The PDK used here is IHP SG13G2 with a modified .lib file: the timing, capacitance and power values were changed, while the .lef, .gds and wire RC files are unchanged. All results below are for the modified .lib, and differ from what the original PDK gives.

[config.mk]
export PLATFORM = ihp-sg13g2
export DESIGN_NAME = counter_ctrl_flat
export DESIGN_NICKNAME = d
export VERILOG_FILES = /design/src/rtl/counter_pkg.sv /design/src/rtl/counter_ctrl_if.sv /design/src/rtl/btn_debounce.sv /design/src/rtl/counter_ctrl.sv /design/src/flat_wrapper.sv
export SDC_FILE = /design/constraint.sdc
export NUM_CORES = 1
export LEC_CHECK = 0
export ABC_CLOCK_PERIOD_IN_PS = 3330
export BUFFER_PORTS_ARGS = -buffer_cell sg13g2_buf_2
export CAP_MARGIN = 20
export CORE_MARGIN = 20
export CORE_UTILIZATION = 30
export CTS_CLUSTER_DIAMETER = 40
export DETAILED_ROUTE_END_ITERATION = 8
export HOLD_SLACK_MARGIN = 0.1
export LIB_FILES = /design/modified/sg13g2_stdcell_typ_1p20V_25C.lib
export SLEW_MARGIN = 10
export SYNTH_ARGS = -nofsm -noshare
export SYNTH_HDL_FRONTEND = slang
export SYNTH_HIERARCHICAL = 1
export SYNTH_SLANG_ARGS = --single-unit
[constraint.sdc]
create_clock -name clk -period 3.33 [get_ports clk]
set_clock_uncertainty 0.2 [all_clocks]
set_input_delay 0.1665 -clock clk [delete_from_list [all_inputs] [get_ports clk]]
set_output_delay 0.1665 -clock clk [all_outputs]
set_load 0.005 [all_outputs]
[src/rtl/counter_pkg.sv]
// Shared types and helpers for the BCD counter control slice:
// FSM state and modulus encodings, and BCD terminal/modulus lookups.
package counter_pkg;

    typedef enum logic [1:0] {
        ST_STOP = 2'd0,
        ST_RUN  = 2'd1,
        ST_HOLD = 2'd2
    } state_t;

    typedef enum logic [1:0] {
        MODE_10  = 2'd0,
        MODE_24  = 2'd1,
        MODE_60  = 2'd2,
        MODE_100 = 2'd3
    } mode_t;

    // Last value shown before the counter wraps to 00.
    function automatic logic [7:0] terminal_bcd(input mode_t m);
        logic [7:0] t;
        unique case (m)
            MODE_10:  t = 8'h09;
            MODE_24:  t = 8'h23;
            MODE_60:  t = 8'h59;
            MODE_100: t = 8'h99;
        endcase
        return t;
    endfunction

    // Modulus in BCD; 100 does not fit two digits, so it is encoded as 00.
    function automatic logic [7:0] modulus_bcd(input mode_t m);
        logic [7:0] r;
        unique case (m)
            MODE_10:  r = 8'h10;
            MODE_24:  r = 8'h24;
            MODE_60:  r = 8'h60;
            MODE_100: r = 8'h00;
        endcase
        return r;
    endfunction

    // Valid BCD compares correctly as plain binary, so >= works digit-wise.
    function automatic logic count_out_of_range(input logic [7:0] count, input mode_t m);
        logic [7:0] lim;
        lim = modulus_bcd(m);
        return (lim != 8'h00) && (count >= lim);
    endfunction

endpackage

[src/rtl/counter_ctrl_if.sv]
// Control <-> datapath bundle: count actions and status out, BCD digits back.
interface counter_ctrl_if;

    logic       inc;
    logic       clr;
    logic [1:0] mode;
    logic [1:0] state;
    logic [3:0] cnt_ones;
    logic [3:0] cnt_tens;

    modport master (
        output inc, clr, mode, state,
        input  cnt_ones, cnt_tens
    );

    modport slave (
        input  inc, clr, mode, state,
        output cnt_ones, cnt_tens
    );

endinterface

[src/rtl/btn_debounce.sv]
// Pushbutton conditioner: 2-flop synchroniser, stability counter and a
// one-cycle pulse when an active-low press is accepted.
module btn_debounce #(
    parameter int unsigned DEBOUNCE_CYCLES = 200000
) (
    input  logic clk,
    input  logic rst,
    input  logic btn_n,
    output logic press
);

    localparam int unsigned CNT_W = $clog2(DEBOUNCE_CYCLES + 1);
    localparam logic [CNT_W-1:0] CNT_LAST = CNT_W'(DEBOUNCE_CYCLES - 1);

    logic [1:0]       sync_q;
    logic             stable_q;
    logic [CNT_W-1:0] cnt_q;
    logic             press_q;

    // Synchronise, count identical samples that differ from the accepted level, accept on the last one.
    always_ff @(posedge clk) begin
        if (!rst) begin
            sync_q   <= 2'b11;
            stable_q <= 1'b1;
            cnt_q    <= '0;
            press_q  <= 1'b0;
        end else begin
            sync_q  <= {sync_q[0], btn_n};
            press_q <= 1'b0;
            if (sync_q[1] == stable_q) begin
                cnt_q <= '0;
            end else if (cnt_q == CNT_LAST) begin
                stable_q <= sync_q[1];
                cnt_q    <= '0;
                press_q  <= ~sync_q[1];
            end else begin
                cnt_q <= cnt_q + CNT_W'(1);
            end
        end
    end

    assign press = press_q;

endmodule

[src/rtl/counter_ctrl.sv]
// Control/sequencing for the two-digit BCD counter: button debounce,
// start/hold/stop FSM, count tick divider and modulus selection.
module counter_ctrl
    import counter_pkg::*;
#(
    parameter int unsigned PERIOD          = 1500000,
    parameter int unsigned DEBOUNCE_CYCLES = 200000,
    parameter int unsigned RESET_MODE      = 3
) (
    input  logic clk,
    input  logic rst,
    input  logic btn_start_n,
    input  logic btn_mode_n,
    input  logic btn_clear_n,
    counter_ctrl_if.master dp
);

    localparam int unsigned      DIV_W    = (PERIOD > 1) ? $clog2(PERIOD) : 1;
    localparam logic [DIV_W-1:0] DIV_LAST = DIV_W'(PERIOD - 1);
    localparam mode_t            RST_MODE = mode_t'(RESET_MODE[1:0]);

    logic start_p, mode_p, clear_p;

    btn_debounce #(.DEBOUNCE_CYCLES(DEBOUNCE_CYCLES)) u_db_start (
        .clk   (clk),
        .rst   (rst),
        .btn_n (btn_start_n),
        .press (start_p)
    );

    btn_debounce #(.DEBOUNCE_CYCLES(DEBOUNCE_CYCLES)) u_db_mode (
        .clk   (clk),
        .rst   (rst),
        .btn_n (btn_mode_n),
        .press (mode_p)
    );

    btn_debounce #(.DEBOUNCE_CYCLES(DEBOUNCE_CYCLES)) u_db_clear (
        .clk   (clk),
        .rst   (rst),
        .btn_n (btn_clear_n),
        .press (clear_p)
    );

    state_t           state_q, state_d;
    mode_t            mode_q, mode_d;
    logic [DIV_W-1:0] div_q, div_d;
    logic             inc_q, inc_d;
    logic             clr_q, clr_d;
    logic             tick;
    logic [7:0]       count;

    assign count = {dp.cnt_tens, dp.cnt_ones};
    assign tick  = (state_q == ST_RUN) && (div_q == DIV_LAST);

    // Register FSM state, modulus, divider and the one-cycle count actions.
    always_ff @(posedge clk) begin
        if (!rst) begin
            state_q <= ST_STOP;
            mode_q  <= RST_MODE;
            div_q   <= '0;
            inc_q   <= 1'b0;
            clr_q   <= 1'b0;
        end else begin
            state_q <= state_d;
            mode_q  <= mode_d;
            div_q   <= div_d;
            inc_q   <= inc_d;
            clr_q   <= clr_d;
        end
    end

    // Resolve coincident events (clear > mode > start > tick) into next state and action.
    always_comb begin
        state_d = state_q;
        mode_d  = mode_q;
        div_d   = '0;
        inc_d   = 1'b0;
        clr_d   = 1'b0;

        if (clear_p) begin
            state_d = ST_STOP;
            clr_d   = 1'b1;
        end else if (mode_p) begin
            mode_d = mode_t'(mode_q + 2'd1);
            clr_d  = count_out_of_range(count, mode_d);
        end else if (start_p) begin
            case (state_q)
                ST_STOP: state_d = ST_RUN;
                ST_RUN:  state_d = ST_HOLD;
                ST_HOLD: state_d = ST_RUN;
                default: state_d = ST_STOP;
            endcase
        end else if (tick) begin
            if (count == terminal_bcd(mode_q)) begin
                clr_d = 1'b1;
            end else begin
                inc_d = 1'b1;
            end
        end

        // Divider idles at 0 outside RUN, which also gives the zero start on each entry.
        if ((state_q == ST_RUN) && (state_d == ST_RUN) && (div_q != DIV_LAST)) begin
            div_d = div_q + DIV_W'(1);
        end
    end

    assign dp.inc   = inc_q;
    assign dp.clr   = clr_q;
    assign dp.mode  = mode_q;
    assign dp.state = state_q;

endmodule
[src/flat_wrapper.sv]
// flat-port wrapper written by rule: the top's interface ports become plain ports
module counter_ctrl_flat import counter_pkg::*;
#(
    parameter int unsigned PERIOD          = 1500000,
    parameter int unsigned DEBOUNCE_CYCLES = 200000,
    parameter int unsigned RESET_MODE      = 3
)
  (clk, rst, btn_start_n, btn_mode_n, btn_clear_n, dp_inc, dp_clr, dp_mode, dp_state, dp_cnt_ones, dp_cnt_tens);
  counter_ctrl_if dp_i ();
  input  logic clk;
  input  logic rst;
  input  logic btn_start_n;
  input  logic btn_mode_n;
  input  logic btn_clear_n;
  output wire logic [$bits(dp_i.inc)-1:0] dp_inc;
  output wire logic [$bits(dp_i.clr)-1:0] dp_clr;
  output wire logic [$bits(dp_i.mode)-1:0] dp_mode;
  output wire logic [$bits(dp_i.state)-1:0] dp_state;
  input wire logic [$bits(dp_i.cnt_ones)-1:0] dp_cnt_ones;
  input wire logic [$bits(dp_i.cnt_tens)-1:0] dp_cnt_tens;
  assign dp_inc = dp_i.inc;
  assign dp_clr = dp_i.clr;
  assign dp_mode = dp_i.mode;
  assign dp_state = dp_i.state;
  assign dp_i.cnt_ones = dp_cnt_ones;
  assign dp_i.cnt_tens = dp_cnt_tens;
  counter_ctrl #(.PERIOD(PERIOD), .DEBOUNCE_CYCLES(DEBOUNCE_CYCLES), .RESET_MODE(RESET_MODE)) u_core (.clk(clk), .rst(rst), .btn_start_n(btn_start_n), .btn_mode_n(btn_mode_n), .btn_clear_n(btn_clear_n), .dp(dp_i));
endmodule
[ihp-sg13g2_excerpts/config.mk]
# From ihp-sg13g2/config.mk (excerpt)
# A value set with ?= is a default, which the design's own settings replace.
export DONT_USE_CELLS += \
sg13g2_lgcp_1 \
sg13g2_sighold \
sg13g2_slgcp_1 \
sg13g2_dfrbp_2
export CORE_MARGIN ?= 17.5
export PLACE_DENSITY ?= 0.65
export MIN_ROUTING_LAYER    ?= Metal2
export MAX_ROUTING_LAYER    ?= Metal5
[ihp-sg13g2_excerpts/tech.lef]
# From ihp-sg13g2/lef/sg13g2_tech.lef (excerpt)
LAYER Metal2
  TYPE ROUTING ;
  DIRECTION VERTICAL ;
  PITCH 0.48 ;
  WIDTH 0.20 ;
END Metal2
LAYER Metal3
  TYPE ROUTING ;
  DIRECTION HORIZONTAL ;
  PITCH 0.42 ;
  WIDTH 0.20 ;
END Metal3
LAYER Metal4
  TYPE ROUTING ;
  DIRECTION VERTICAL ;
  PITCH 0.48 ;
  WIDTH 0.20 ;
END Metal4
LAYER Metal5
  TYPE ROUTING ;
  DIRECTION HORIZONTAL ;
  PITCH 0.42 ;
  WIDTH 0.20 ;
END Metal5
# From ihp-sg13g2/lef/sg13g2_stdcell.lef (excerpt)
SITE CoreSite
  CLASS CORE ;
  SIZE 0.48 BY 3.78 ;
END CoreSite
[ihp-sg13g2_excerpts/setRC.tcl]
# From ihp-sg13g2/setRC.tcl (excerpt)
# Resistance in kohm and capacitance in pF, per um of wire. Final timing uses extracted values instead.
set_layer_rc -layer Metal2 -resistance 2.53519E-03 -capacitance 1.69121E-04
set_layer_rc -layer Metal3 -resistance 1.54329E-03 -capacitance 1.82832E-04
set_layer_rc -layer Metal4 -resistance 6.31424E-04 -capacitance 1.66454E-04
set_layer_rc -layer Metal5 -resistance 6.84051E-04 -capacitance 8.57431E-05
set_wire_rc -signal -resistance 2.07259E-03 -capacitance 1.73072E-04
set_wire_rc -clock -resistance 2.48603E-03 -capacitance 1.44812E-04
[ihp-sg13g2_excerpts/modified/cells.lib]
/* modified .lib: these are not the original PDK's values */
/* An excerpt, not the whole library; the values are the modified ones that the flow read. Cells:
   for some kinds of gate, the type with the most instances after synthesis (run 1). It also covers
   part of the worst setup path after synthesis (run 1). Delay tables are given for some arcs of
   that path, cut to the rows and columns near its slews and loads. Further tables are examples,
   with their first few index points only. Other cells, attributes and tables are omitted. */
/* /design/modified/sg13g2_stdcell_typ_1p20V_25C.lib (modified) */
library (sg13g2_stdcell_typ_1p20V_25C) {
  delay_model : table_lookup;
  capacitive_load_unit (1,pf);
  leakage_power_unit : "1pW";
  time_unit : "1ns";
  voltage_unit : "1V";
  nom_voltage : 1.2;
  power_lut_template (POWER_7x7ds1) {
    variable_1 : input_transition_time;
    variable_2 : total_output_net_capacitance;
  }
  lu_table_template (TIMING_DELAY_7x7ds1) {
    variable_1 : input_net_transition;
    variable_2 : total_output_net_capacitance;
  }
  power_lut_template (passive_POWER_7x1ds1) {
    variable_1 : input_transition_time;
  }
  cell (sg13g2_a21oi_2) {
    area : 14.5152;
    cell_leakage_power : 130.499;
    pin (Y) {
      direction : "output";
      function : "!((A1*A2)+B1)";
      timing () {
        related_pin : "A1";
        timing_sense : negative_unate;
        timing_type : combinational;
        cell_rise (TIMING_DELAY_7x7ds1) {
          index_1 ("0.0186, 0.0966, 0.174");
          index_2 ("0.001, 0.0468");
          values ( \
            "0.047385, 0.198157", \
            "0.0747007, 0.234091", \
            "0.089066, 0.264203" \
          );
        }
      }
    }
    pin (A1) {
      direction : "input";
      capacitance : 0.00575491;
      rise_capacitance : 0.00570053;
      fall_capacitance : 0.00580928;
    }
    pin (A2) {
      direction : "input";
      capacitance : 0.00601948;
      rise_capacitance : 0.00610965;
      fall_capacitance : 0.00592931;
    }
    pin (B1) {
      direction : "input";
      capacitance : 0.00558371;
      rise_capacitance : 0.00572383;
      fall_capacitance : 0.00544357;
    }
  }
  cell (sg13g2_and2_1) {
    area : 9.072;
    cell_leakage_power : 79.8138;
    pin (X) {
      direction : "output";
      function : "(A*B)";
    }
    pin (A) {
      direction : "input";
      capacitance : 0.00239001;
      rise_capacitance : 0.00239171;
      fall_capacitance : 0.0023883;
    }
    pin (B) {
      direction : "input";
      capacitance : 0.00238395;
      rise_capacitance : 0.00243413;
      fall_capacitance : 0.00233378;
    }
  }
  cell (sg13g2_and4_2) {
    area : 16.3296;
    pin (X) {
      direction : "output";
      function : "(A*B*C*D)";
      timing () {
        related_pin : "A";
        timing_sense : positive_unate;
        timing_type : combinational;
        cell_rise (TIMING_DELAY_7x7ds1) {
          index_1 ("0.0186, 0.0966, 0.174");
          index_2 ("0.001, 0.0468, 0.078");
          values ( \
            "0.19491, 0.331234, 0.395944", \
            "0.23869, 0.375313, 0.440437", \
            "0.277451, 0.415122, 0.480306" \
          );
        }
      }
    }
    pin (A) {
      direction : "input";
      capacitance : 0.00223125;
      rise_capacitance : 0.00222305;
      fall_capacitance : 0.00223946;
    }
    pin (B) {
      direction : "input";
      capacitance : 0.00234303;
      rise_capacitance : 0.00237982;
      fall_capacitance : 0.00230624;
    }
    pin (C) {
      direction : "input";
      capacitance : 0.00234097;
      rise_capacitance : 0.00238646;
      fall_capacitance : 0.00229547;
    }
    pin (D) {
      direction : "input";
      capacitance : 0.00234727;
      rise_capacitance : 0.00240162;
      fall_capacitance : 0.00229293;
    }
  }
  cell (sg13g2_buf_1) {
    area : 7.2576;
    cell_leakage_power : 78.3251;
    pin (X) {
      direction : "output";
      function : "A";
    }
    pin (A) {
      direction : "input";
      capacitance : 0.002535;
      rise_capacitance : 0.00256786;
      fall_capacitance : 0.00250214;
    }
  }
  cell (sg13g2_buf_16) {
    area : 45.36;
    pin (X) {
      direction : "output";
      function : "A";
      timing () {
        related_pin : "A";
        timing_sense : positive_unate;
        timing_type : combinational;
        cell_rise (TIMING_DELAY_7x7ds1) {
          index_1 ("0.0186, 0.0966, 0.174");
          index_2 ("0.001, 0.3744");
          values ( \
            "0.0610069, 0.141637", \
            "0.102035, 0.183966", \
            "0.128648, 0.212777" \
          );
        }
      }
    }
    pin (A) {
      direction : "input";
      capacitance : 0.0190959;
      rise_capacitance : 0.0194161;
      fall_capacitance : 0.0187757;
    }
  }
  cell (sg13g2_buf_4) {
    area : 14.5152;
    pin (X) {
      direction : "output";
      function : "A";
      timing () {
        related_pin : "A";
        timing_sense : positive_unate;
        timing_type : combinational;
        cell_rise (TIMING_DELAY_7x7ds1) {
          index_1 ("0.0966, 0.174");
          index_2 ("0.001, 0.0936");
          values ( \
            "0.122693, 0.206396", \
            "0.154855, 0.241254" \
          );
        }
      }
    }
    pin (A) {
      direction : "input";
      capacitance : 0.00414641;
      rise_capacitance : 0.0043223;
      fall_capacitance : 0.00397052;
    }
  }
  cell (sg13g2_dfrbpq_1) {
    area : 48.9888;
    cell_leakage_power : 224.627;
    pin (Q) {
      direction : "output";
      function : "IQ";
      timing () {
        related_pin : "CLK";
        timing_sense : non_unate;
        timing_type : rising_edge;
        cell_rise (TIMING_DELAY_7x7ds1) {
          index_1 ("0.0186, 0.0966, 0.174");
          index_2 ("0.001, 0.0234, 0.039");
          values ( \
            "0.142244, 0.201616, 0.241034", \
            "0.176434, 0.236329, 0.275852", \
            "0.199792, 0.259578, 0.299091" \
          );
        }
      }
    }
    pin (CLK) {
      direction : "input";
      capacitance : 0.00307434;
      rise_capacitance : 0.00329598;
      fall_capacitance : 0.00281577;
      internal_power () {
        rise_power (passive_POWER_7x1ds1) {
          index_1 ("0.0186, 0.0966, 0.174");
          values ( \
            "0.0151341, 0.0146049, 0.0146411" \
          );
        }
      }
    }
    pin (D) {
      direction : "input";
      capacitance : 0.00157578;
      rise_capacitance : 0.00156458;
      fall_capacitance : 0.00158699;
    }
    pin (RESET_B) {
      direction : "input";
      capacitance : 0.00564619;
      rise_capacitance : 0.00565721;
      fall_capacitance : 0.005637;
    }
    ff (IQ,IQN) {
      clear : "RESET_B'";
      clocked_on : "CLK";
      next_state : "D";
    }
  }
  cell (sg13g2_inv_1) {
    area : 5.4432;
    cell_leakage_power : 48.5125;
    pin (Y) {
      direction : "output";
      function : "!(A)";
      timing () {
        related_pin : "A";
        timing_sense : negative_unate;
        timing_type : combinational;
        cell_rise (TIMING_DELAY_7x7ds1) {
          index_1 ("0.0186, 0.0966, 0.174");
          index_2 ("0.001, 0.0234");
          values ( \
            "0.0320809, 0.132439", \
            "0.0621401, 0.198711", \
            "0.0771565, 0.251207" \
          );
        }
      }
    }
    pin (A) {
      direction : "input";
      capacitance : 0.00324022;
      rise_capacitance : 0.0032987;
      fall_capacitance : 0.00318175;
    }
  }
  cell (sg13g2_mux2_1) {
    area : 18.144;
    cell_leakage_power : 172.437;
    pin (X) {
      direction : "output";
      function : "(!S*A0)+(S*A1)";
      timing () {
        related_pin : "A0";
        timing_sense : positive_unate;
        timing_type : combinational;
        cell_rise (TIMING_DELAY_7x7ds1) {
          index_1 ("0.0186, 0.0966");
          index_2 ("0.001, 0.0234, 0.039");
          values ( \
            "0.0785401, 0.148746, 0.192875", \
            "0.113845, 0.184382, 0.228606" \
          );
        }
      }
    }
    pin (A0) {
      direction : "input";
      capacitance : 0.00269713;
      rise_capacitance : 0.00273832;
      fall_capacitance : 0.00265594;
    }
    pin (A1) {
      direction : "input";
      capacitance : 0.00279807;
      rise_capacitance : 0.00283909;
      fall_capacitance : 0.00275705;
    }
    pin (S) {
      direction : "input";
      capacitance : 0.0048988;
      rise_capacitance : 0.00494369;
      fall_capacitance : 0.00485391;
    }
  }
  cell (sg13g2_nand2_1) {
    area : 7.2576;
    cell_leakage_power : 51.1847;
    pin (Y) {
      direction : "output";
      function : "!(A*B)";
    }
    pin (A) {
      direction : "input";
      capacitance : 0.00245304;
      rise_capacitance : 0.00248849;
      fall_capacitance : 0.00241759;
    }
    pin (B) {
      direction : "input";
      capacitance : 0.0025314;
      rise_capacitance : 0.00263163;
      fall_capacitance : 0.00243117;
    }
  }
  cell (sg13g2_nand4_1) {
    area : 10.8864;
    pin (Y) {
      direction : "output";
      function : "!(A*B*C*D)";
      timing () {
        related_pin : "C";
        timing_sense : negative_unate;
        timing_type : combinational;
        cell_fall (TIMING_DELAY_7x7ds1) {
          index_1 ("0.0186, 0.0966, 0.174");
          index_2 ("0.001, 0.0234");
          values ( \
            "0.111657, 0.362531", \
            "0.147824, 0.404814", \
            "0.173096, 0.44157" \
          );
        }
      }
    }
    pin (A) {
      direction : "input";
      capacitance : 0.00244038;
      rise_capacitance : 0.0024671;
      fall_capacitance : 0.00241364;
    }
    pin (B) {
      direction : "input";
      capacitance : 0.00255879;
      rise_capacitance : 0.00264093;
      fall_capacitance : 0.00247664;
    }
    pin (C) {
      direction : "input";
      capacitance : 0.00257471;
      rise_capacitance : 0.00266766;
      fall_capacitance : 0.00248176;
    }
    pin (D) {
      direction : "input";
      capacitance : 0.00254944;
      rise_capacitance : 0.00265308;
      fall_capacitance : 0.00244581;
    }
  }
  cell (sg13g2_nor2_2) {
    area : 10.8864;
    cell_leakage_power : 84.5891;
    pin (Y) {
      direction : "output";
      function : "!(A+B)";
      timing () {
        related_pin : "A";
        timing_sense : negative_unate;
        timing_type : combinational;
        cell_fall (TIMING_DELAY_7x7ds1) {
          index_1 ("0.0186, 0.0966, 0.174");
          index_2 ("0.001, 0.0234");
          values ( \
            "0.0312111, 0.0670783", \
            "0.0645347, 0.121395", \
            "0.0832773, 0.15812" \
          );
        }
      }
      internal_power () {
        related_pin : "B";
        rise_power (POWER_7x7ds1) {
          index_1 ("0.0186, 0.0966, 0.174");
          index_2 ("0.001, 0.0234, 0.039");
          values ( \
            "0.00396426, 0.00471827, 0.00481075", \
            "0.00391922, 0.00418772, 0.00429285", \
            "0.00422421, 0.00412534, 0.00422703" \
          );
        }
      }
    }
    pin (A) {
      direction : "input";
      capacitance : 0.00603545;
      rise_capacitance : 0.0059879;
      fall_capacitance : 0.006083;
    }
    pin (B) {
      direction : "input";
      capacitance : 0.00582849;
      rise_capacitance : 0.00598116;
      fall_capacitance : 0.00567581;
    }
  }
  cell (sg13g2_o21ai_1) {
    area : 9.072;
    cell_leakage_power : 79.7832;
    pin (Y) {
      direction : "output";
      function : "!((A1+A2)*B1)";
      timing () {
        related_pin : "A1";
        timing_sense : negative_unate;
        timing_type : combinational;
        cell_rise (TIMING_DELAY_7x7ds1) {
          index_1 ("0.174, 0.3294");
          index_2 ("0.001, 0.0234");
          values ( \
            "0.153743, 0.383083", \
            "0.189243, 0.451603" \
          );
        }
      }
    }
    pin (A1) {
      direction : "input";
      capacitance : 0.00367499;
      rise_capacitance : 0.00377596;
      fall_capacitance : 0.00357402;
    }
    pin (A2) {
      direction : "input";
      capacitance : 0.00364125;
      rise_capacitance : 0.00384502;
      fall_capacitance : 0.00343749;
    }
    pin (B1) {
      direction : "input";
      capacitance : 0.0034985;
      rise_capacitance : 0.00359659;
      fall_capacitance : 0.00340041;
    }
  }
  cell (sg13g2_or3_1) {
    area : 12.7008;
    cell_leakage_power : 103.635;
    pin (X) {
      direction : "output";
      function : "(A+B+C)";
      timing () {
        related_pin : "A";
        timing_sense : positive_unate;
        timing_type : combinational;
        cell_rise (TIMING_DELAY_7x7ds1) {
          index_1 ("0.0186, 0.0966, 0.174");
          index_2 ("0.001, 0.0234, 0.039");
          values ( \
            "0.0994169, 0.203583, 0.270897", \
            "0.162381, 0.267155, 0.334406", \
            "0.205188, 0.311644, 0.378837" \
          );
        }
      }
    }
    pin (A) {
      direction : "input";
      capacitance : 0.00249046;
      rise_capacitance : 0.00250062;
      fall_capacitance : 0.00248031;
    }
    pin (B) {
      direction : "input";
      capacitance : 0.00242652;
      rise_capacitance : 0.0024618;
      fall_capacitance : 0.00239124;
    }
    pin (C) {
      direction : "input";
      capacitance : 0.00230696;
      rise_capacitance : 0.00239941;
      fall_capacitance : 0.00221451;
    }
  }
  cell (sg13g2_tiehi) {
    area : 7.2576;
    cell_leakage_power : 31.9364;
    pin (L_HI) {
      direction : "output";
      function : "1";
    }
  }
  cell (sg13g2_xnor2_1) {
    area : 14.5152;
    cell_leakage_power : 107.122;
    pin (Y) {
      direction : "output";
      function : "!(A^B)";
      timing () {
        related_pin : "A";
        timing_sense : non_unate;
        timing_type : combinational;
        cell_rise (TIMING_DELAY_7x7ds1) {
          index_1 ("0.0186, 0.0966");
          index_2 ("0.001, 0.0234, 0.039");
          values ( \
            "0.0549401, 0.188279, 0.27911", \
            "0.0827572, 0.220769, 0.311968" \
          );
        }
      }
      internal_power () {
        related_pin : "B";
        rise_power (POWER_7x7ds1) {
          index_1 ("0.0186, 0.0966");
          index_2 ("0.001, 0.0234, 0.039");
          values ( \
            "0.00835239, 0.00831768, 0.00812819", \
            "0.00799834, 0.00816388, 0.00812365" \
          );
        }
      }
    }
    pin (A) {
      direction : "input";
      capacitance : 0.00539692;
      rise_capacitance : 0.00542878;
      fall_capacitance : 0.00536506;
    }
    pin (B) {
      direction : "input";
      capacitance : 0.00488478;
      rise_capacitance : 0.00490523;
      fall_capacitance : 0.00486433;
    }
  }
}
Results with the modified .lib:
# == Word-level counts from Yosys, hierarchy flattened ==
# Cells that the tools add are included.
# classes
n_lt_le_gt_ge,1
n_eq_ne,18
reduce_logical,21
add_sub_neg,5
bitwise,12
muxes,18
# op_table
operator,count
$pmux 8 s4,2
$add 18x1->18 const B,3
$eq 18x18->1 const B,3
$mux 8,6
$add 21x1->21 const B,1
$eq 21x21->1 const B,1
$ne 21x21->1 const B,1
$reduce_or 3->1,6
$not 1->1,12
$eq 2x2->1 const B,5
$reduce_and 2->1,5
$eq 2x1->1 const B,4
$eq 8x8->1,1
$ge 8x8->1,1
$reduce_bool 8->1,1
$logic_not 2->1,3
$mux 1,6
$mux 2,3
$reduce_or 5->1,1
$logic_and 1x1->1,4
$pmux 2 s2,1
$eq 1x1->1,3
$add 2x1->2 const B,1
$reduce_or 2->1,1
# totals
reg_bits,93
inputBits,13
out_inout_bits,6
elab_cells,92

# == Depth between registers and ports, before layout ==
# Gate-level depths: netlist (run 1).
# depth
depth_word,12
depth_mapped,6

# == By module ==
# Netlist (run 1), hierarchy kept.
# modules_own_cells
module,cells_per_inst,seq_area_each_um2,area_each_um2,instances
btn_debounce,108,1077.8,2014.0,3
counter_ctrl,156,1322.7,2723.4,1

# == Worst setup path after synthesis (run 1) ==
# Ideal clock, no wire load.
# synth_path
path_type,reg2reg
from,register u_core.u_db_clear.cnt_q[0]
to,register u_core.u_db_clear.cnt_q[14]
required_ns,3.018
n_path_buf,2
arrival_ns,1.278
period_less_slack_ns,1.590
slack_ns,1.740
stages_incl_launch_ff,7
cell_sequence,dfrbpq_1 > and4_2 > nand4_1 > o21ai_1 > buf_4 > buf_16 > nor2_2
# synth_between
elab_chain_cells,2
elab_cells_between_ends,3
cone_classes,add/sub: 1; eq/ne: 1; reduce/logical: 1
# synth_rtl
element,line_no,source
"start, declared",btn_debounce.sv:17,logic [CNT_W-1:0] cnt_q;
"start signal, assigned",btn_debounce.sv:37,cnt_q <= cnt_q + CNT_W'(1);
"parallel branches: the longest is 2 deep, another holds $add 18x1->18",-,
# Parallel ways; which one is timed is not known.
# A chain may end at the register's enable or synchronous reset.

# == Final worst setup path (run 1) ==
# layout_path
from,register u_core.div_q[2]
to,"register u_core.clr_q, in the netlist u_core/dp.clr"
# layout_between
elab_chain_cells,6
# layout_rtl
element,line_no,source
"start, declared",counter_ctrl.sv:47,"logic [DIV_W-1:0] div_q, div_d;"
"start signal, assigned",counter_ctrl.sv:67,div_q <= div_d;
$eq 21x21->1,counter_ctrl.sv:54,assign tick = (state_q == ST_RUN) && (div_q == DIV_LAST);
$logic_and 1x1->1,counter_ctrl.sv:54,
$mux 1,counter_ctrl.sv:94,end else if (tick) begin
$mux 1,counter_ctrl.sv:87,end else if (start_p) begin
$mux 1,counter_ctrl.sv:84,end else if (mode_p) begin
$mux 1,counter_ctrl.sv:81,if (clear_p) begin
"end signal, assigned",counter_ctrl.sv:69,clr_q <= clr_d;
"end, declared",counter_ctrl.sv:49,"logic clr_q, clr_d;"
# Every way passes these cells.

# == Use of the excerpt's cells after synthesis (run 1) ==
# synth_cell_usage
cell_type,count,total_area_um2
dfrbpq_1,93,4556.0
nor2_2,48,522.5
xnor2_1,39,566.1
nand2_1,34,246.8
nand4_1,32,348.4
inv_1,15,81.6
and2_1,12,108.9
o21ai_1,11,99.8
buf_1,6,43.5
or3_1,4,50.8
tiehi,4,29.0
buf_16,3,136.1
and4_2,3,49.0
a21oi_2,3,43.5
buf_4,3,43.5
mux2_1,1,18.1
other types (21),169,1821.6
total,480,8765.3

# == Cell delays on the worst setup path before layout (run 1) ==
# Ideal clock, no wire load.
# synth_launch
path_type,reg2reg
launch_clock_arrival_ns,0.0000
# synth_path_arcs
cell_type,pins,edge_in_out,in_slew_ns,load_pF,arc_delay_ns,t_out_ns
dfrbpq_1,CLK->Q,rise->rise,0.0000,0.0211,0.1872,0.1872
and4_2,A->X,rise->rise,0.0857,0.0153,0.2754,0.4625
nand4_1,C->Y,rise->fall,0.0909,0.0134,0.2876,0.7501
o21ai_1,A1->Y,fall->rise,0.2581,0.0043,0.2096,0.9598
buf_4,A->X,rise->rise,0.1554,0.0382,0.1816,1.1413
buf_16,A->X,rise->rise,0.0646,0.0596,0.0980,1.2393
nor2_2,A->Y,rise->fall,0.0334,0.0016,0.0386,1.2779
# synth_path_end
arrival_ns,1.2779
required_ns,3.0179
slack_ns,1.7400

Results with the modified .lib:
==> results of run 1 <==
[power groups by stage]
stage | clock (mW) | sequential, mW | combinational, mW
6_report | 1.02 | 2.06 | 0.0435
4_1_cts | 1.05 | 2.06 | 0.0423
5_1_grt | 1.09 | 2.05 | 0.0494
3_5_place_dp | 0 | 2.08 | 0.0337
3_3_place_gp | 0 | 2.08 | 0.0334
2_1_floorplan | 0 | 2.08 | 0.0265
[flip-flops by register name (all words and copies together), names as in the netlist]
| signal | count |
|---|---|
| u_core/u_db_clear/press | 1 |
| u_core/u_db_start/cnt_q | 18 |
| u_core/u_db_clear/stable_q | 1 |
| u_core/u_db_mode/cnt_q | 18 |
| u_core/dp.inc | 1 |
| u_core/u_db_clear/cnt_q | 18 |
| u_core/div_q | 21 |
| u_core/u_db_start/stable_q | 1 |
| u_core/u_db_clear/sync_q | 2 |
| u_core/dp.mode | 2 |
| u_core/u_db_mode/press | 1 |
| u_core/u_db_mode/sync_q | 2 |
| u_core/u_db_start/sync_q | 2 |
| u_core/dp.state | 2 |
| u_core/u_db_mode/stable_q | 1 |
| u_core/u_db_start/press | 1 |
| u_core/dp.clr | 1 |
[final cells by class]
type	count	area, sq um
clock buffers	17	749
clock inverters	3	16.3
fillers	1790	17900
repair buffers	51	548
tie cells	93	675
flip-flops and latches	93	4560
multi-input cells	353	3800
inverters	15	81.6
[synth_stat cells, drive strengths merged]
| library cell | instances |
|---|---|
| dfrbpq | 93 |
| nor2 | 85 |
| xnor2 | 39 |
| nand2 | 35 |
| xor2 | 34 |
| nand4 | 32 |
| nor4 | 21 |
| nor3 | 19 |
| nand3 | 18 |
| buf | 15 |
| inv | 15 |
| and2 | 12 |
| o21ai | 11 |
| nand2b | 10 |
| nor2b | 9 |
| a21oi | 4 |
| and4 | 4 |
| nand3b | 4 |
| or3 | 4 |
| tiehi | 4 |
| or4 | 3 |
| a21o | 2 |
| a221oi | 2 |
| and3 | 2 |
| a22oi | 1 |
| mux2 | 1 |
| or2 | 1 |
[through the flow]
step                      instance area, sq um  total power [mW]
after detailed placement                  9400              2.11
after floorplan                           9410              2.10
after global routing                     10400              3.20
after global placement                    9400              2.11
final                                    10400              3.12
after CTS                                10400              3.15
[cells by family after synthesis]
group	Yosys count	share of synthesized area, %
AND/OR/NAND/NOR	259	28.6
AO/OA/AOI/OAI	20	2.48
buffers and inverters	30	4.28
XOR/XNOR	73	12.1
other	4	0.331
multiplexers	1	0.207
flip-flops	93	52.0
[worst max-delay path by stage]
stage | end | slack, ns | cells after the start
detailed placement | u_core/u_db_mode/cnt_q[13] | 1.13 | 5
floorplan | u_core/u_db_clear/cnt_q[14] | 1.74 | 6
finish | u_core/dp.clr | 0.77 | 7
global placement | u_core/u_db_mode/cnt_q[8] | 1.15 | 5
global route | u_core/dp.clr | 0.61 | 7
CTS | u_core/dp.clr | 0.76 | 7
[metal layers]
metal   global-route usage, %  up-vias
Metal2                   9.23     1407
Metal5                      0        -
Metal4                      0        0
Metal1                      -     1903
Metal3                   6.08       36
[timing repair]
item                       4_1_cts  5_1_grt
gates resized for setup          0        0
hold endpoints to repair        19        0
setup endpoints to repair        0        0
hold buffers                    16        0
==> reports/metrics.cfg, run 1 <==
[cells_and_area]
area_delta_synth_final_pct = 19.0
core_utilization_of_the_finished_layout_pct = 36.8
instances_no_fill = 625
post_route_cells_drive_above_1_share_pct = 14.9
antennaDiodeCount = 0
finish.net_count = 637
most-common-layout-cells = dfrbpq_1, tiehi, nor2_2

[clock_network]
cts_setup_buffers = 0
cts_made_buffers = 17
path_clk_slew_ns = 0.03
clockRootBuffer = buf_8
clock_sinks = 93
cts_tree = built
insertion_delay_ns = 0.34
cts_htree_levels = 4
clock_tree.buffer_depth = 2

[critical_path]
critical-path-max-stage-delay_ns = 0.47
rr_endpoint = u_core/dp.clr
regToRegSetupSlack_ns = 0.77
crit_fanout = 6
critPathTopFamily = simple AND/OR/NAND/NOR gates
critical_path_cell_list = nand4_1, nor2_2, and4_1, nand4_1, dlygate4sd3_1, nand2b_2, dlygate4sd3_1
worst-r2r-cell-count = 7
reg2reg_from = u_core/div_q[2]
worstPathBufferInverterCount = 2
slowest_stage = dlygate4sd3_1
worstPathArrival_ns = 2.60
cp.required_ns = 3.37
timing.critical_path.from = u_core/div_q[2]
criticalPathCategory = reg2reg
startpoint_type = register
end_kind = register

[drt]
route.metal3.wl_um = 5050
number_of_search_and_repair_iterations_in_the_first_detailed_routing_pass = 4
post_route_wl_um = 11900
metal4_length_um = 133
drt-initial-drc-count = 92
highest-signal-layer = Metal4
vias_per_cell = 5.35
ant_nets = 0
detailroute.via_count = 3346
remaining_drcs = 0
wire_per_inst_um = 19.0
wirelength_metal2_um = 6710

[yosys]
ys_ff_latch = 93
avgSynthCellArea_sq_um = 18.3
synth_top_cells_by_area = dfrbpq_1, xnor2_1, nor2_2
yosysTopAreaCell = dfrbpq_1
synth_largest_type_area_fraction_pct = 52.0
synth.cell_area_sq_um = 8770
netlist_instances = 480
yosysSeqAreaShare_pct = 52.0
synth_warnings = 7
synthDistinctLibCells = 37

[global_route]
grt_pass1_vias = 3403
grt_remaining_overflow = 0
wire_length_of_the_first_global_routing_pass_um = 19700
grt_use_total_pct = 3.74
antenna_found_initial = 0
grt_start_max_net_pins = 17

[timing]
post_route_minimum_period_ns = 2.56
slew_headroom_pct = 78.0
slew_viol_final = 0
final.setup.tns_ns = 0
fin_worst_hold_slack_ns = 0.103
max_fanout_violation_count = 1
max_freq_mhz = 391
worstMarginPinSlew_ns = 0.551
period_share_pct = 76.8
layout_setup_ws_ns = 0.772
rsz0062_at_grt = false
timing.final.setup_violations = 0
hold_viol = 0

[pwr]
p_leak_nw = 644
p_sw_mw = 0.381
comb_power_share_pct = 1.4
power-per-cell-area_nw_per_um2 = 299
power.clock.fraction_pct = 32.7
seq_power_share_pct = 65.9
internal_power_mw = 2.74
irDropWorstVdd_v = 0.00211
switching_share_pct = 12.2

[hold_path]
terminating_pin_of_the_worst_hold_path = u_core/u_db_mode/sync_q[1]
timing.hold.worst.class = reg2reg
holdCritStartpoint = u_core/u_db_mode/sync_q[0]
timing.hold.worst_path_depth = 1

[placement]
place_hpwl_um = 8940
port_buffers = 18
dpl.cell_count = 589
post-place-ws_ns = 1.13
gp_routability_congestion = 0.478

[floorplan]
die-width_um = 211
die_y_um = 211
tap_cells = 0
start_util_pct = 30.9
io-pin-count = 19
core_sq_um = 28300
floorplan.die_area_sq_um = 44500
floorplan.rows = 44

[status]
run_status = finished with violations
violations = fanout limit

[flow_run]
maxCapViolCount = 0

Note: power is estimated with default switching activity, not from simulation.
==> run 2, diff against run 1 <==
--- a/config.mk
+++ b/config.mk
@@ -5,7 +5,7 @@
 export SDC_FILE = /design/constraint.sdc
 export NUM_CORES = 1
 export LEC_CHECK = 0
-export ABC_CLOCK_PERIOD_IN_PS = 3330
+export ABC_CLOCK_PERIOD_IN_PS = 2100
 export BUFFER_PORTS_ARGS = -buffer_cell sg13g2_buf_2
 export CAP_MARGIN = 20
 export CORE_MARGIN = 20
==> constraint.sdc (replaced) <==
create_clock -name clk -period 2.1 [get_ports clk]
set_clock_uncertainty 0.2 [all_clocks]
set_input_delay 0.105 -clock clk [delete_from_list [all_inputs] [get_ports clk]]
set_output_delay 0.105 -clock clk [all_outputs]
set_load 0.005 [all_outputs]
Results with the modified .lib:
==> run 2 against run 1 <==
  * Core utilization increased by 0.44 points
  * The flow still finishes with violations (fanout limit)
  * Sequential share of layout area shrank 0.51 points
  * Worst hold slack worse by 0.013 ns
  * Die area did not move
  * Critical endpoint is now u_core/u_db_start/cnt_q[8]
  * Clock power up 60%
  * Register-to-register slack lost 0.50 ns
  * Wire length grew 1.2%
  * Final area up 1.2%
==> reports/metrics.cfg, run 2 (synthesis gave the netlist of run 1 again) <==
[status]
run_status = finished with violations
violations = fanout limit

[clock_network]
clockRootBuffer = buf_8
cts_htree_levels = 4  ; unchanged
cts_tree = built
clock_tree.buffer_depth = 2  ; unchanged
clock_sinks = 93  ; unchanged
cts_setup_buffers = 0  ; unchanged
path_clk_slew_ns = 0.03  ; about the same
cts_made_buffers = 17  ; unchanged
insertion_delay_ns = 0.34  ; about the same

[critical_path]
end_kind = register
crit_fanout = 7  ; +1
cp.required_ns = 2.12  ; -1.25 ns
startpoint_type = register
worstPathArrival_ns = 1.85  ; -0.75 ns
criticalPathCategory = reg2reg

[placement]
place_hpwl_um = 8820  ; -1.3%
port_buffers = 18  ; unchanged
gp_routability_congestion = 0.478  ; -0.15%

[flow_run]
maxCapViolCount = 0  ; unchanged

[timing]
fin_worst_hold_slack_ns = 0.0896  ; -0.0130 ns
worstMarginPinSlew_ns = 0.426  ; -0.125 ns
period_share_pct = 86.8  ; +10 points
slew_headroom_pct = 83.0  ; +5.0 points
max_fanout_violation_count = 1  ; unchanged
slew_viol_final = 0  ; unchanged
timing.final.setup_violations = 0  ; unchanged
rsz0062_at_grt = false
hold_viol = 0  ; unchanged
max_freq_mhz = 548  ; +40%
post_route_minimum_period_ns = 1.82  ; -0.734 ns
final.setup.tns_ns = 0  ; unchanged

[cells_and_area]
most-common-layout-cells = dfrbpq_1, tiehi, nor2_2
largest_register_ffs = 21  ; unchanged
post_route_cells_drive_above_1_share_pct = 15.1  ; +0.21 points
max_flop_register = u_core/div_q
antennaDiodeCount = 0  ; unchanged
finish.net_count = 648  ; +1.7%
core_utilization_of_the_finished_layout_pct = 37.2  ; +0.44 points
area_delta_synth_final_pct = 20.4

[floorplan]
start_util_pct = 30.9  ; unchanged
die-width_um = 211  ; unchanged
io-pin-count = 19  ; unchanged
die_y_um = 211  ; unchanged
tap_cells = 0  ; unchanged
core_sq_um = 28300  ; unchanged
floorplan.die_area_sq_um = 44500  ; unchanged
floorplan.rows = 44  ; unchanged

[drt]
number_of_search_and_repair_iterations_in_the_first_detailed_routing_pass = 4  ; unchanged
ant_nets = 0  ; unchanged
drt-initial-drc-count = 103  ; +12%
wire_per_inst_um = 18.9  ; -0.57%
remaining_drcs = 0  ; unchanged
vias_per_cell = 5.32  ; -0.58%
detailroute.via_count = 3385  ; +1.2%
post_route_wl_um = 12000  ; +1.2%

[global_route]
grt_use_total_pct = 3.77  ; +0.024 points
antenna_found_initial = 0  ; unchanged
wire_length_of_the_first_global_routing_pass_um = 19900  ; +0.77%
grt_pass1_vias = 3478  ; +2.2%
grt_start_max_net_pins = 17  ; unchanged
grt_remaining_overflow = 0  ; unchanged

[pwr]
irDropWorstVdd_v = 0.00450  ; +110%
p_leak_nw = 636  ; -1.2%
power-per-cell-area_nw_per_um2 = 471  ; +57%

[hold_path]
timing.hold.worst.class = reg2reg

-- run 2: changes by cell type in the layout (fill, tap and decap cells not counted), sizes merged --
cell / change
buf: +10
dlygate4sd3: +1
-- run 2: worst max-delay path: stages (launching register included) --
cell and delay (ns):
dfrbpq_1 0.21, nor4_1 0.20, nand4_1 0.38, o21ai_1 0.34, buf_1 0.28, nor2_1 0.10
-- run 2: area by class of cell --
class / instances / area [sq um]
clock inverter: 3 / 16.3
inverter: 15 / 81.6
multi-input combinational: 353 / 3800
fill: 1809 / 17800
sequential: 93 / 4560
tie: 93 / 675
clock buffer: 17 / 749
timing repair buffer: 62 / 671
-- run 2: worst paths after layout --
path	start	to	cells after the start	slack (ns)
worst max register to register	u_core/u_db_start/cnt_q[9]	u_core/u_db_start/cnt_q[8]	5	0.28
worst min-delay path	u_core/u_db_clear/sync_q[1]	u_core/u_db_clear/press	1	0.09
worst max-delay path	u_core/u_db_start/cnt_q[9]	u_core/u_db_start/cnt_q[8]	5	0.28
worst min register to register	u_core/u_db_clear/sync_q[1]	u_core/u_db_clear/press	1	0.09
-- run 2: per-layer routing --
layer / global-route usage (%) / up-vias / wire (um)
Metal4: 0 / 0 / 155
Metal5: 0 / - / 0
Metal1: - / 1920 / -
Metal2: 9.23 / 1426 / 6630
Metal3: 6.16 / 39 / 5240
-- run 2: report_power, final --
| part | internal [mW] | total (mW) | switching (mW) |
|---|---|---|---|
| registers | 3.26 | 3.26 | 0.00296 |
| clock network | 1.06 | 1.63 | 0.574 |
| logic | 0.0303 | 0.0730 | 0.0427 |
-- run 2: metrics by stage --
step                power, mW  setup WS, ns  area, sq um  cells
finish                   4.97         0.276        10600    636
global route             5.08        0.0980        10600    636
CTS                      5.01         0.243        10600    636
detailed placement       3.35         0.257         9510    599
global placement         3.35         0.244         9510    599
floorplan                3.33         0.510         9410    569
-- run 2: timing repair --
item	in CTS	in global routing
gates resized for setup	0	0
endpoints found under the hold margin	22	0
hold buffers	17	0
setup endpoints to repair	0	0
==> run 3, diff against run 2 <==
--- a/config.mk
+++ b/config.mk
@@ -12,7 +12,7 @@
 export CORE_UTILIZATION = 30
 export CTS_CLUSTER_DIAMETER = 40
 export DETAILED_ROUTE_END_ITERATION = 8
-export HOLD_SLACK_MARGIN = 0.1
+export GPL_TIMING_DRIVEN = 0
 export LIB_FILES = /design/modified/sg13g2_stdcell_typ_1p20V_25C.lib
 export SLEW_MARGIN = 10
 export SYNTH_ARGS = -nofsm -noshare
==> constraint.sdc (replaced) <==
create_clock -name clk -period 2.1 [get_ports clk]
set_clock_uncertainty 0.2 [all_clocks]
set_input_delay 0.105 -clock clk [delete_from_list [all_inputs] [get_ports clk]]
set_output_delay 0.105 -clock clk [all_outputs]
set_load 0.02 [all_outputs]
Results with the modified .lib:
==> run 3 against run 2 <==
  * The flow still finishes with violations (fanout limit)
  * Count of clock-buffer cells in the layout unchanged
  * Cell count up 1.4%
  * Die area unchanged
  * Worst hold slack worse by 0.049 ns
  * Combinational power about the same
  * Non-clock buffer count up 9
  * Wire length up 0.98%
  * Global-route usage about the same
  * Power about the same
  * Via count up 1.8%
  * Sequential power about the same
  * Register-to-register slack worse by 0.15 ns
  * Largest cell class unchanged
  * Highest routed layer unchanged
==> reports/metrics.cfg, run 3 (synthesis gave the netlist of run 1 again) <==
[cells_and_area]
most-common-layout-cells = dfrbpq_1, tiehi, nor2_2
post_route_cells_drive_above_1_share_pct = 16.4  ; +1.3 points
core_utilization_of_the_finished_layout_pct = 37.8  ; +0.56 points
largest_register_ffs = 21  ; unchanged
finish.net_count = 657  ; +1.4%
area_delta_synth_final_pct = 22.2
antennaDiodeCount = 0  ; unchanged
max_flop_register = u_core/div_q

[global_route]
grt_util_metal3_pct = 6.11  ; -0.046 points
wire_length_of_the_first_global_routing_pass_um = 20100  ; +1.3%
grt_remaining_overflow = 0  ; unchanged
grt_start_max_net_pins = 17  ; unchanged
grt.metal2_usage_pct = 9.39  ; +0.16 points
antenna_found_initial = 0  ; unchanged
global_route.usage.metal4_pct = 0  ; unchanged
grt_pass1_vias = 3518  ; +1.2%
globalRoute.busiestLayer = Metal2
grt_use_total_pct = 3.79  ; +0.022 points

[floorplan]
core_sq_um = 28300  ; unchanged
tap_cells = 0  ; unchanged
floorplan.die_area_sq_um = 44500  ; unchanged
floorplan.rows = 44  ; unchanged
start_util_pct = 30.9  ; unchanged
io-pin-count = 19  ; unchanged
die_y_um = 211  ; unchanged
die-width_um = 211  ; unchanged

[critical_path]
slowest_stage = nor3_2
crit_fanout = 8  ; +1
cp.required_ns = 2.13  ; about the same
critPathTopFamily = simple AND/OR/NAND/NOR gates
timing.critical_path.from = u_core/div_q[0]
critical_path_cell_list = nand4_1, buf_2, buf_1, nor3_2, buf_8, buf_1, nand4_1, xor2_1, nor2_2
startpoint_type = register
end_kind = register
worstPathArrival_ns = 2.00  ; +0.15 ns
worstPathBufferInverterCount = 4  ; +3
reg2reg_from = u_core/div_q[0]
critical-path-max-stage-delay_ns = 0.24  ; -0.14 ns
criticalPathCategory = reg2reg

[drt]
vias_per_cell = 5.34  ; +0.35%
ant_nets = 0  ; unchanged
wire_per_inst_um = 18.8  ; -0.43%
remaining_drcs = 0  ; unchanged
post_route_wl_um = 12100  ; +0.98%
detailroute.via_count = 3445  ; +1.8%
drt-initial-drc-count = 140  ; +36%
number_of_search_and_repair_iterations_in_the_first_detailed_routing_pass = 4  ; unchanged

[timing]
worstMarginPinSlew_ns = 0.355  ; -0.0704 ns
period_share_pct = 93.9  ; +7.0 points
final.setup.tns_ns = 0  ; unchanged
timing.final.setup_violations = 0  ; unchanged
max_freq_mhz = 507  ; -7.5%
slew_viol_final = 0  ; unchanged
max_fanout_violation_count = 1  ; unchanged
slew_headroom_pct = 85.8  ; +2.8 points
hold_viol = 0  ; unchanged
post_route_minimum_period_ns = 1.97  ; +0.147 ns

[status]
run_status = finished with violations
violations = fanout limit

[clock_network]
cts_htree_levels = 4  ; unchanged
insertion_delay_ns = 0.34  ; about the same
cts_tree = built
clock_tree.buffer_depth = 2  ; unchanged
cts_made_buffers = 17  ; unchanged
clockRootBuffer = buf_8
clock_sinks = 93  ; unchanged
path_clk_slew_ns = 0.03  ; about the same

[pwr]
irDropWorstVdd_v = 0.00672  ; +49%
power-per-cell-area_nw_per_um2 = 464  ; -1.5%
p_leak_nw = 636  ; about the same

[hold_path]
timing.hold.worst.class = in2reg
holdCritStartpoint = rst

[placement]
gp_routability_congestion = 0.478  ; +0.10%
port_buffers = 18  ; unchanged
place_hpwl_um = 9010  ; +2.2%

[flow_run]
maxCapViolCount = 0  ; unchanged

==> run 3: cell count changes in the layout (fill, tap and decap cells not counted) <==
cell / before / now
buf_1: 24 / 30
buf_16: 16 / 19
buf_2: 19 / 22
buf_4: 0 / 3
buf_8: 3 / 4
dlygate4sd3_1: 17 / 10
==> run 3: layer usage <==
layer | up-vias | wire length (um) | share of wire (%)
Metal5 | - | 0 | 0
Metal4 | 0 | 139 | 1.1
Metal3 | 32 | 5180 | 43
Metal2 | 1467 | 6830 | 56
Metal1 | 1946 | - | -
==> run 3: worst min-delay path, stage by stage <==
cell and delay (ns):
buf_2 0.06, buf_1 0.12, buf_1 0.17, nand2b_1 0.08
==> run 3: final cells by class <==
| type | count | area [sq um] |
|---|---|---|
| Clock buffer | 17 | 749 |
| Fill cell | 1787 | 17600 |
| Multi-Input combinational cell | 353 | 3800 |
| Buffer | 15 | 294 |
| Inverter | 15 | 81.6 |
| Tie cell | 93 | 675 |
| Clock inverter | 3 | 16.3 |
| Sequential cell | 93 | 4560 |
| Timing Repair Buffer | 56 | 537 |
==> run 3: final timing paths <==
path	to	slack, ns	cells after the start
worst max-delay path	u_core/div_q[19]	0.13	9
worst min-delay path	u_core/u_db_start/sync_q[0]	0.04	4
worst max register to register	u_core/div_q[19]	0.13	9
worst min register to register	u_core/u_db_mode/press	0.08	1
==> run 3: timing repair <==
item | 4_1_cts | 5_1_grt
hold buffers | 10 | 0
setup buffers | 4 | 8
gates resized for setup | 0 | 3
setup endpoints to repair | 37 | 31
hold endpoints to repair | 6 | 0
gates cloned | 0 | 0
pin swaps | 4 | 6
==> run 3: metrics by stage <==
stage,cells,cell area [sq um],setup slack (ns),total power [mW],hold slack (ns)
6_report,645,10700,0.129,4.97,0.0409
4_1_cts,637,10700,0.00938,5.00,0.0468
5_1_grt,645,10700,-0.0113,5.07,0.0378
3_3_place_gp,587,9570,0.259,3.35,0.0689
3_5_place_dp,603,9690,-0.101,3.36,0.0709
2_1_floorplan,569,9410,0.510,3.33,-0.0200
==> run 3: where the power goes <==
part / internal [mW] / total (mW) / switching (mW)
sequential: 3.26 / 3.26 / 0.00283
clock: 1.06 / 1.63 / 0.575
combinational: 0.0293 / 0.0731 / 0.0437
total: 4.35 / 4.97 / 0.621
